<file path="config.mk">
export PLATFORM = ihp-sg13g2
export DESIGN_NAME = uart_rx_param_flat
export DESIGN_NICKNAME = d
export VERILOG_FILES = /design/src/rtl/uart_rx_param_if.sv /design/src/rtl/uart_rx_param.sv /design/src/flat_wrapper.sv
export SDC_FILE = /design/constraint.sdc
export NUM_CORES = 1
export LEC_CHECK = 0
export BUFFER_PORTS_ARGS = -buffer_cell sg13g2_buf_2
export CAP_MARGIN = 30
export CORE_ASPECT_RATIO = 1.4
export CORE_MARGIN = 30
export CORE_UTILIZATION = 54
export CTS_BUF_LIST = sg13g2_buf_8
export CTS_CLUSTER_DIAMETER = 120
export DETAILED_ROUTE_END_ITERATION = 7
export GPL_TIMING_DRIVEN = 0
export PLACE_DENSITY = 0.79
export SLEW_MARGIN = 25
export SYNTH_ARGS = -nofsm -noshare
export SYNTH_HDL_FRONTEND = slang
export SYNTH_SLANG_ARGS = --single-unit
</file>
<file path="constraint.sdc">
create_clock -name CLK -period 1.3 [get_ports CLK]
set_input_delay 0.26 -clock CLK [delete_from_list [all_inputs] [get_ports CLK]]
set_output_delay 0.26 -clock CLK [all_outputs]
set_load 0.01 [all_outputs]
</file>
<file path="src/rtl/uart_rx_param_if.sv">
// Receive-side handshake bundle of uart_rx_param; PARITY_ERR exists only when
// UART_RX_PARITY_EN is defined.
// DATA/PARITY_ERR are stable while VALID=1; a word transfers on a cycle with VALID&&READY.
interface uart_rx_param_if #(
    parameter int DATA_BITS = 8
);
    logic [DATA_BITS-1:0] DATA;
    logic                 VALID;
    logic                 READY;
    logic                 FRAME_ERR;
    logic                 OVERRUN;
`ifdef UART_RX_PARITY_EN
    logic                 PARITY_ERR;
`endif

    modport master (
        output DATA, VALID, FRAME_ERR, OVERRUN,
`ifdef UART_RX_PARITY_EN
        output PARITY_ERR,
`endif
        input  READY
    );

    modport slave (
        input  DATA, VALID, FRAME_ERR, OVERRUN,
`ifdef UART_RX_PARITY_EN
        input  PARITY_ERR,
`endif
        output READY
    );
endinterface

</file>
<file path="src/rtl/uart_rx_param.sv">
// Parametrised UART receiver with glitch rejection, framing/overrun pulses and a
// VALID/READY output. Optional parity check enabled by defining UART_RX_PARITY_EN.
module uart_rx_param #(
    parameter int CLKS_PER_BIT = 10417,
    parameter int DATA_BITS    = 8,
    parameter int STOP_BITS    = 1,
    parameter bit PARITY_ODD   = 1'b0
) (
    input  logic             CLK,
    input  logic             RST_N,
    input  logic             UART_RXD,
    uart_rx_param_if.master  rx,
    output logic [2:0]       dbg_state
);
    localparam int CW = $clog2(CLKS_PER_BIT);
    localparam int IW = $clog2(DATA_BITS);
    localparam logic [CW-1:0] HALF_M1  = CW'(CLKS_PER_BIT / 2 - 1);
    localparam logic [CW-1:0] BIT_M1   = CW'(CLKS_PER_BIT - 1);
    localparam logic [IW-1:0] IDX_LAST = IW'(DATA_BITS - 1);
    localparam logic          STOP_LAST = (STOP_BITS == 2);

    if (CLKS_PER_BIT < 4) begin : g_bad_cpb
        $error("CLKS_PER_BIT must be >= 4");
    end
    if (DATA_BITS < 5 || DATA_BITS > 9) begin : g_bad_db
        $error("DATA_BITS must be 5..9");
    end
    if (STOP_BITS < 1 || STOP_BITS > 2) begin : g_bad_sb
        $error("STOP_BITS must be 1 or 2");
    end
    if (PARITY_ODD > 1'b1) begin : g_bad_po
        $error("PARITY_ODD must be 0 or 1");
    end

    typedef enum logic [2:0] {
        S_IDLE   = 3'd0,
        S_START  = 3'd1,
        S_DATA   = 3'd2,
        S_STOP   = 3'd3,
        S_BREAK  = 3'd4
`ifdef UART_RX_PARITY_EN
        , S_PARITY = 3'd5
`endif
    } state_t;

    state_t               state, state_n;
    logic                 rxd_meta, rxd_s;
    logic [CW-1:0]        cnt;
    logic [IW-1:0]        bit_idx;
    logic                 stop_idx;
    logic [DATA_BITS-1:0] shreg;
    logic                 cnt_clr, shift_en, stop_adv, frame_ok, frame_bad;
`ifdef UART_RX_PARITY_EN
    logic                 par_en, par_q;
`endif

    assign dbg_state = state;

    // UART_RXD is asynchronous; idle-high reset value avoids a false start.
    always_ff @(posedge CLK or negedge RST_N) begin
        if (!RST_N) begin
            rxd_meta <= 1'b1;
            rxd_s    <= 1'b1;
        end else begin
            rxd_meta <= UART_RXD;
            rxd_s    <= rxd_meta;
        end
    end

    always_ff @(posedge CLK or negedge RST_N) begin
        if (!RST_N) state <= S_IDLE;
        else        state <= state_n;
    end

    always_comb begin
        state_n   = state;
        cnt_clr   = 1'b0;
        shift_en  = 1'b0;
        stop_adv  = 1'b0;
        frame_ok  = 1'b0;
        frame_bad = 1'b0;
`ifdef UART_RX_PARITY_EN
        par_en    = 1'b0;
`endif
        case (state)
            S_IDLE: if (!rxd_s) begin
                state_n = S_START;
                cnt_clr = 1'b1;
            end
            S_START: if (cnt == HALF_M1) begin
                cnt_clr = 1'b1;
                state_n = rxd_s ? S_IDLE : S_DATA;
            end
            S_DATA: if (cnt == BIT_M1) begin
                cnt_clr  = 1'b1;
                shift_en = 1'b1;
                if (bit_idx == IDX_LAST) begin
`ifdef UART_RX_PARITY_EN
                    state_n = S_PARITY;
`else
                    state_n = S_STOP;
`endif
                end
            end
`ifdef UART_RX_PARITY_EN
            S_PARITY: if (cnt == BIT_M1) begin
                cnt_clr = 1'b1;
                par_en  = 1'b1;
                state_n = S_STOP;
            end
`endif
            S_STOP: if (cnt == BIT_M1) begin
                cnt_clr = 1'b1;
                if (!rxd_s) begin
                    frame_bad = 1'b1;
                    state_n   = S_BREAK;
                end else if (stop_idx == STOP_LAST) begin
                    frame_ok = 1'b1;
                    state_n  = S_IDLE;
                end else begin
                    stop_adv = 1'b1;
                end
            end
            S_BREAK: if (rxd_s) state_n = S_IDLE;
            default: state_n = S_IDLE;
        endcase
    end

    always_ff @(posedge CLK or negedge RST_N) begin
        if (!RST_N) begin
            cnt      <= '0;
            bit_idx  <= '0;
            stop_idx <= 1'b0;
            shreg    <= '0;
        end else begin
            if (cnt_clr || state == S_IDLE || state == S_BREAK) cnt <= '0;
            else                                                cnt <= cnt + 1'b1;
            if (state == S_IDLE) begin
                bit_idx  <= '0;
                stop_idx <= 1'b0;
            end else begin
                if (shift_en) bit_idx <= (bit_idx == IDX_LAST) ? '0 : bit_idx + 1'b1;
                if (stop_adv) stop_idx <= 1'b1;
            end
            // LSB arrives first, so shifting right leaves it at bit 0.
            if (shift_en) shreg <= {rxd_s, shreg[DATA_BITS-1:1]};
        end
    end

`ifdef UART_RX_PARITY_EN
    always_ff @(posedge CLK or negedge RST_N) begin
        if (!RST_N)      par_q <= 1'b0;
        else if (par_en) par_q <= (^{shreg, rxd_s}) ^ PARITY_ODD;
    end
`endif

    always_ff @(posedge CLK or negedge RST_N) begin
        if (!RST_N) begin
            rx.DATA      <= '0;
            rx.VALID     <= 1'b0;
            rx.FRAME_ERR <= 1'b0;
            rx.OVERRUN   <= 1'b0;
`ifdef UART_RX_PARITY_EN
            rx.PARITY_ERR <= 1'b0;
`endif
        end else begin
            rx.FRAME_ERR <= frame_bad;
            rx.OVERRUN   <= 1'b0;
            if (rx.VALID && rx.READY) rx.VALID <= 1'b0;
            // A word still held un-consumed wins over the new one.
            if (frame_ok) begin
                if (!rx.VALID || rx.READY) begin
                    rx.DATA  <= shreg;
                    rx.VALID <= 1'b1;
`ifdef UART_RX_PARITY_EN
                    rx.PARITY_ERR <= par_q;
`endif
                end else begin
                    rx.OVERRUN <= 1'b1;
                end
            end
        end
    end
endmodule

</file>
<file path="src/flat_wrapper.sv">
// flat-port wrapper written by rule: the top's interface ports become plain ports
module uart_rx_param_flat 
#(
    parameter int CLKS_PER_BIT = 10417,
    parameter int DATA_BITS    = 8,
    parameter int STOP_BITS    = 1,
    parameter bit PARITY_ODD   = 1'b0
)
  (CLK, RST_N, UART_RXD, dbg_state, rx_DATA, rx_VALID, rx_FRAME_ERR, rx_OVERRUN, rx_READY);
  uart_rx_param_if #(.DATA_BITS(DATA_BITS)) rx_i ();
  input  logic CLK;
  input  logic RST_N;
  input  logic UART_RXD;
  output logic [2:0] dbg_state;
  output wire logic [$bits(rx_i.DATA)-1:0] rx_DATA;
  output wire logic [$bits(rx_i.VALID)-1:0] rx_VALID;
  output wire logic [$bits(rx_i.FRAME_ERR)-1:0] rx_FRAME_ERR;
  output wire logic [$bits(rx_i.OVERRUN)-1:0] rx_OVERRUN;
  input wire logic [$bits(rx_i.READY)-1:0] rx_READY;
  assign rx_DATA = rx_i.DATA;
  assign rx_VALID = rx_i.VALID;
  assign rx_FRAME_ERR = rx_i.FRAME_ERR;
  assign rx_OVERRUN = rx_i.OVERRUN;
  assign rx_i.READY = rx_READY;
  uart_rx_param #(.CLKS_PER_BIT(CLKS_PER_BIT), .DATA_BITS(DATA_BITS), .STOP_BITS(STOP_BITS), .PARITY_ODD(PARITY_ODD)) u_core (.CLK(CLK), .RST_N(RST_N), .UART_RXD(UART_RXD), .rx(rx_i), .dbg_state(dbg_state));
endmodule
</file>
==> out/metrics.cfg, run 1 <==
[routing]
drcViolationCount=0
firstDrtPassIters=5
drtAntennaViolNets=0
routed_wl_mm=5.73
wl_per_cell_um=25.5
drtIter0Drc=106
vias=1439
viasPerCell=6.40

[sta]
rsz0062_at_grt=no
hold_viol=0
slew_headroom=0.904
slew_viol_final=0
worstMarginPinSlew_ns=0.240
period_minus_slack_ns=1.24
fin_ws_ns=0.0585
fin_skew_ns=0.00315
setup_viol=0
max_freq_mhz=806
drv_fanout=0
fin_crit_sh=0.955

[cts]
path_clk_slew_ns=0.03
cts-root-buf=buf_8
h-tree-depth=3
numCtsBuffers=9
tritoncts=built
clk_latency_ns=0.17
cts.sinks=42
clockBufferDepth=2

[worst_setup_path]
path_class=reg -> reg
worstPathMaxFanout=6
start_kind=flip-flop
arrival_ns=1.28
endpoint_kind=flip-flop
timing.reg2reg.setup_slack_ns=0.06
crit_required_ns=1.34

[layout]
n_antenna_cell=0
final_layout_size_suffix_gt1_frac=0.231
fin_nets=225
fillers=312
final_util=0.646
final_common_cell=dfrbpq_1
syn2layout_area_growth_pct=17.0
layout_common_cells=40 x dfrbpq_1, 18 x buf_2, 17 x buf_1

[synthesis]
synth.avg_cell_area_um2=20.4
netlist_area_um2=3530
yosys-top-cells-area=dfrbpq_1 58%, mux2_1 8.2%, nand4_1 3.4%
yosysWarningCount=1
postSynthRegisterBits=42
synth_largest_area_cell=dfrbpq_1
ys.flop_type=dfrbpq_1
ys_seq_area_frac=0.582
synth_fp_nets=177
yosysTopAreaCellShare=0.582
synthCells=173
yosysUniqueCellTypes=29

[floorplanning]
io_pins=18
rows=25
chipWidth_um=128
die_y_um=156
floorplan.initialDensity=0.552
die-area_um2=20000
n_tap_cell=0
core_region_area_um2=6400

[global_route]
grt_max_degree=9
grt_overflow=0
grt_usage=0.0420
grt_pass1_vias=1461
antenna_found_initial=0
grt_pass1_wl_mm=9.11

[power_and_ir_drop]
power.density_nw_per_um2=720
vdd.ir_drop.worst_uv=8660
p_leak_nw=165

[flow_run]
maxCapViolations=0

[place]
dp_slack_ns=-0.376
portBuffers=17
place_congestion=0.462
hpwlAfterDp_mm=4.20

[worst_hold_path]
holdCritPathClass=in -> reg

[status]
outcome=finished, final reports clean

[critical path, cell delays in order, from the launching register on]
cell and delay, ns:
dfrbpq_2 0.22, inv_1 0.05, nor4_2 0.24, nand4_1 0.19
buf_1 0.10, buf_1 0.09, nand3b_1 0.12, a21oi_1 0.09
[cell type report]
cell class                      instances  area (um2)  share of cell area
Clock buffer                            9         212              0.0514
Sequential cell                        42        2060               0.499
Inverter                                9        54.4              0.0132
Multi-Input combinational cell        120        1410               0.341
Clock inverter                          6        32.7             0.00790
Timing Repair Buffer                   37         325              0.0786
Buffer                                  2        38.1             0.00922
[through the flow]
step | area, um2 | total power [mW] | hold WS [ns] | TNS (ns) | cells
after floorplan | 3530 | 2.05 | 0.184 | 0 | 173
after global placement | 3690 | 2.10 | 0.184 | -2.63 | 190
after detailed placement | 3760 | 2.13 | 0.186 | -4.67 | 200
after CTS | 4080 | 2.99 | 0.185 | 0 | 222
after global routing | 4130 | 3.07 | 0.184 | 0 | 225
final | 4130 | 2.98 | 0.194 | 0 | 225
[per-layer routing]
layer / track usage / vias to the layer above / wire length [um]
Metal5: 0 / - / 8
Metal4: 0.00347 / 2 / 293
Metal3: 0.0546 / 60 / 2060
Metal2: 0.117 / 640 / 3370
Metal1: - / 737 / -
[sequential cells by signal (all words and copies together) (netlist names)]
| register | cells |
|---|---|
| u_core.cnt | 14 |
| u_core.stop_idx | 1 |
| u_core.rxd_s | 1 |
| u_core.dbg_state | 3 |
| u_core.rxd_meta | 1 |
| u_core.rx.FRAME_ERR | 1 |
| u_core.rx.VALID | 1 |
| u_core.shreg | 8 |
| u_core.rx.OVERRUN | 1 |
| u_core.bit_idx | 3 |
| u_core.rx.DATA | 8 |
[report_power, final]
group | internal (mW) | total [mW] | switching, mW
Sequential | 1.85 | 1.93 | 0.0739
Combinational | 0.0921 | 0.203 | 0.111
Clock | 0.522 | 0.845 | 0.324
Total | 2.47 | 2.98 | 0.509
[cell usage after synthesis, types with 2 or more instances]
cell type and count:
inv_1 8, nor4_2 3, o21ai_1 6, nor3_1 3, or2_1 5, nor2_2 11
nand3_1 7, nand3b_1 2, nand2b_1 4, xor2_1 6, nand2_1 9, nand4_1 11
mux2_1 16, or3_1 2, nor2_1 12, xnor2_1 7, nor2b_1 4, dfrbpq_1 42
a21oi_1 5
[final timing paths]
path / from / to / cells past startpoint
hold reg to reg: u_core.rxd_meta / u_core.rxd_s / 0
setup / recovery: u_core.cnt[5] / u_core.bit_idx[0] / 7
setup reg to reg: u_core.cnt[5] / u_core.bit_idx[0] / 7
hold / removal: UART_RXD / u_core.rxd_meta / 2
min in group asynchronous: RST_N / u_core.cnt[9] / 2
max in group asynchronous: RST_N / u_core.shreg[6] / 3
[kinds of logic (layout without fill, tap and decap cells)]
logic type                count (synthesis)  count (layout)  share of synthesized area
DFF                                      42              42                      0.582
buffers and inverters                    11              63                     0.0247
xor gates and xnor gates                 13              13                     0.0534
AOI/OAI and AO/OA                        12              12                     0.0324
and+or+nand+nor                          79              79                      0.225
muxes                                    16              16                     0.0822
[repair_timing]
item | in CTS | in global routing
setup buffers | 7 | 3
hold buffers | 0 | 0
endpoints found under the hold margin | 0 | 0
setup endpoints to repair | 31 | 26
cloned | 0 | 0
gates resized for setup | 2 | 7
pin swaps | 6 | 7
No activity file was read; power rests on OpenSTA's default activity.
==> inputs of run 2 (changes only) <==
- BUFFER_PORTS_ARGS: -buffer_cell sg13g2_buf_2 -> -buffer_cell sg13g2_buf_4
- REMOVE_ABC_BUFFERS: default -> 1
==> run 2 against run 1 <==
Effect of this change:
- fmax fell by 0.58%
- clock power barely moved
- hold slack is essentially flat
- sequential cell count unchanged
- sequential share of layout area shrank 0.54 points
- core utilization is 0.82 points higher
- final cell count down 0.89%
- cell area is 1.3% higher
- wire length shrank 3.1%
- clock skew barely moved
==> out/metrics.cfg, run 2 (same netlist as run 1, synthesis figures left out) <==
[worst_hold_path]
holdCritPathClass=reg -> reg

[floorplanning]
chipWidth_um=128  ; unchanged
core_region_area_um2=6400  ; unchanged
n_tap_cell=0  ; unchanged
io_pins=18  ; unchanged
rows=25  ; unchanged
die_y_um=156  ; unchanged
floorplan.initialDensity=0.552  ; unchanged
die-area_um2=20000  ; unchanged

[global_route]
grt_max_degree=9  ; unchanged
grt_usage=0.0401  ; -0.00184
antenna_found_initial=0  ; unchanged
grt_pass1_vias=1454  ; -0.48%
grt_pass1_wl_mm=8.76  ; -3.8%
grt_overflow=0  ; unchanged

[cts]
numCtsBuffers=9  ; unchanged
hold_buffers=0  ; unchanged
path_clk_slew_ns=0.03  ; about the same
cts-root-buf=buf_8
tritoncts=built
cts.sinks=42  ; unchanged
clockBufferDepth=2  ; unchanged
h-tree-depth=3  ; unchanged
clk_latency_ns=0.17  ; about the same

[sta]
period_minus_slack_ns=1.25  ; +0.00720 ns
drv_fanout=0  ; unchanged
fin_skew_ns=0.00352  ; +0.000369 ns
slew_viol_final=0  ; unchanged
hold_viol=0  ; unchanged
slew_headroom=0.905  ; about the same
setup_viol=0  ; unchanged
fin_setup_tns_ns=0  ; unchanged
max_freq_mhz=801  ; -0.58%
fin_crit_sh=0.961  ; +0.00554
worstMarginPinSlew_ns=0.238  ; -0.00151 ns

[place]
hpwlAfterDp_mm=4.13  ; -1.6%
portBuffers=17  ; unchanged
place_congestion=0.468  ; +1.3%
dp_cells=199  ; -0.50%

[power_and_ir_drop]
power.density_nw_per_um2=713  ; -1.0%
p_leak_nw=167  ; +1.1%
vdd.ir_drop.worst_uv=7560  ; -13%

[layout]
top_register=u_core.cnt
final_cells=223  ; -0.89%
largest_reg_flops=14  ; unchanged
fillers=296  ; -5.1%
layout_common_cells=38 x dfrbpq_1, 18 x buf_4, 16 x mux2_1
reg_top3=u_core.cnt x14, u_core.rx.DATA x8, u_core.shreg x8
syn2layout_area_growth_pct=18.5
final_layout_size_suffix_gt1_frac=0.247  ; +0.0155
multi_input_area_um2=1400  ; -0.90%
n_antenna_cell=0  ; unchanged
seqCellArea_um2=2060  ; +0.18%
fin_nets=223  ; -0.89%
final_common_cell=dfrbpq_1

[routing]
viasPerCell=6.47  ; +1.2%
vias=1443  ; +0.28%
drtIter0Drc=145  ; +37%
drtAntennaViolNets=0  ; unchanged
routed_wl_mm=5.56  ; -3.1%
wl_per_cell_um=24.9  ; -2.3%
firstDrtPassIters=4  ; -1
drcViolationCount=0  ; unchanged

[worst_setup_path]
crit_required_ns=1.35  ; about the same
path_class=reg -> reg
rr_endpoint=u_core.shreg[1]
timing.reg2reg.setup_slack_ns=0.05  ; about the same
arrival_ns=1.30  ; +0.02 ns
endpoint_kind=flip-flop
startpoint=u_core.cnt[7]
cp-endpoint=u_core.shreg[1]
reg2reg_from=u_core.cnt[7]
worstPathMaxFanout=8  ; +2
worstRegToRegCells=8  ; +1
start_kind=flip-flop

[flow_run]
maxCapViolations=0  ; unchanged

[status]
outcome=finished, final reports clean

run 2: what timing repair did:
item / CTS / global route
resized for setup: 3 / 8
setup buffers: 3 / 6
endpoints found under the setup margin: 30 / 30
pin swaps: 4 / 6
run 2: routing by layer:
layer	GRT usage	part of all wire	up-vias	wire length [um]
Metal5	0	0	-	0
Metal4	0.00139	0.066	0	367
Metal3	0.0566	0.39	67	2180
Metal2	0.108	0.54	638	3000
Metal1	-	-	738	-
run 2: worst min path at each step:
stage | from | end | slack, ns | cells past startpoint
floorplan | u_core.rxd_meta | u_core.rxd_s | 0.18 | 0
global placement | u_core.rxd_meta | u_core.rxd_s | 0.19 | 0
detailed placement | u_core.rxd_meta | u_core.rxd_s | 0.19 | 0
CTS | u_core.rxd_meta | u_core.rxd_s | 0.19 | 0
global route | u_core.rxd_meta | u_core.rxd_s | 0.20 | 0
finish | u_core.rxd_meta | u_core.rxd_s | 0.19 | 0
run 2: area by class of cell:
class	instances	area share
Sequential cell	42	0.493
Timing Repair Buffer	37	0.101
Inverter	9	0.0130
Clock inverter	6	0.00780
Clock buffer	9	0.0507
Multi-Input combinational cell	120	0.334
run 2: power by group:
part / switching, mW / total, mW / internal [mW]
Combinational: 0.114 / 0.213 / 0.0985
Sequential: 0.0734 / 1.93 / 1.86
Clock: 0.320 / 0.842 / 0.522
run 2: per-stage QoR:
step / cell area [um2] / hold slack [ns] / util / setup slack, ns / total power [mW]
floorplan: 3500 / 0.184 / - / 0.00888 / 2.05
CTS: 4120 / 0.195 / 0.643 / 0.00289 / 2.98
global route: 4190 / 0.199 / 0.654 / -0.0156 / 3.07
detailed placement: 3830 / 0.187 / 0.598 / -0.118 / 2.13
global placement: 3750 / 0.186 / 0.586 / -0.224 / 2.10
finish: 4190 / 0.194 / 0.654 / 0.0513 / 2.98
run 2: worst max-delay path: stages, from the launching register on:
cell and delay (ns):
dfrbpq_1 0.19, inv_1 0.09, nor4_2 0.14, buf_2 0.14
nand4_1 0.11, buf_2 0.11, nor2_2 0.07, buf_8 0.10
mux2_1 0.16
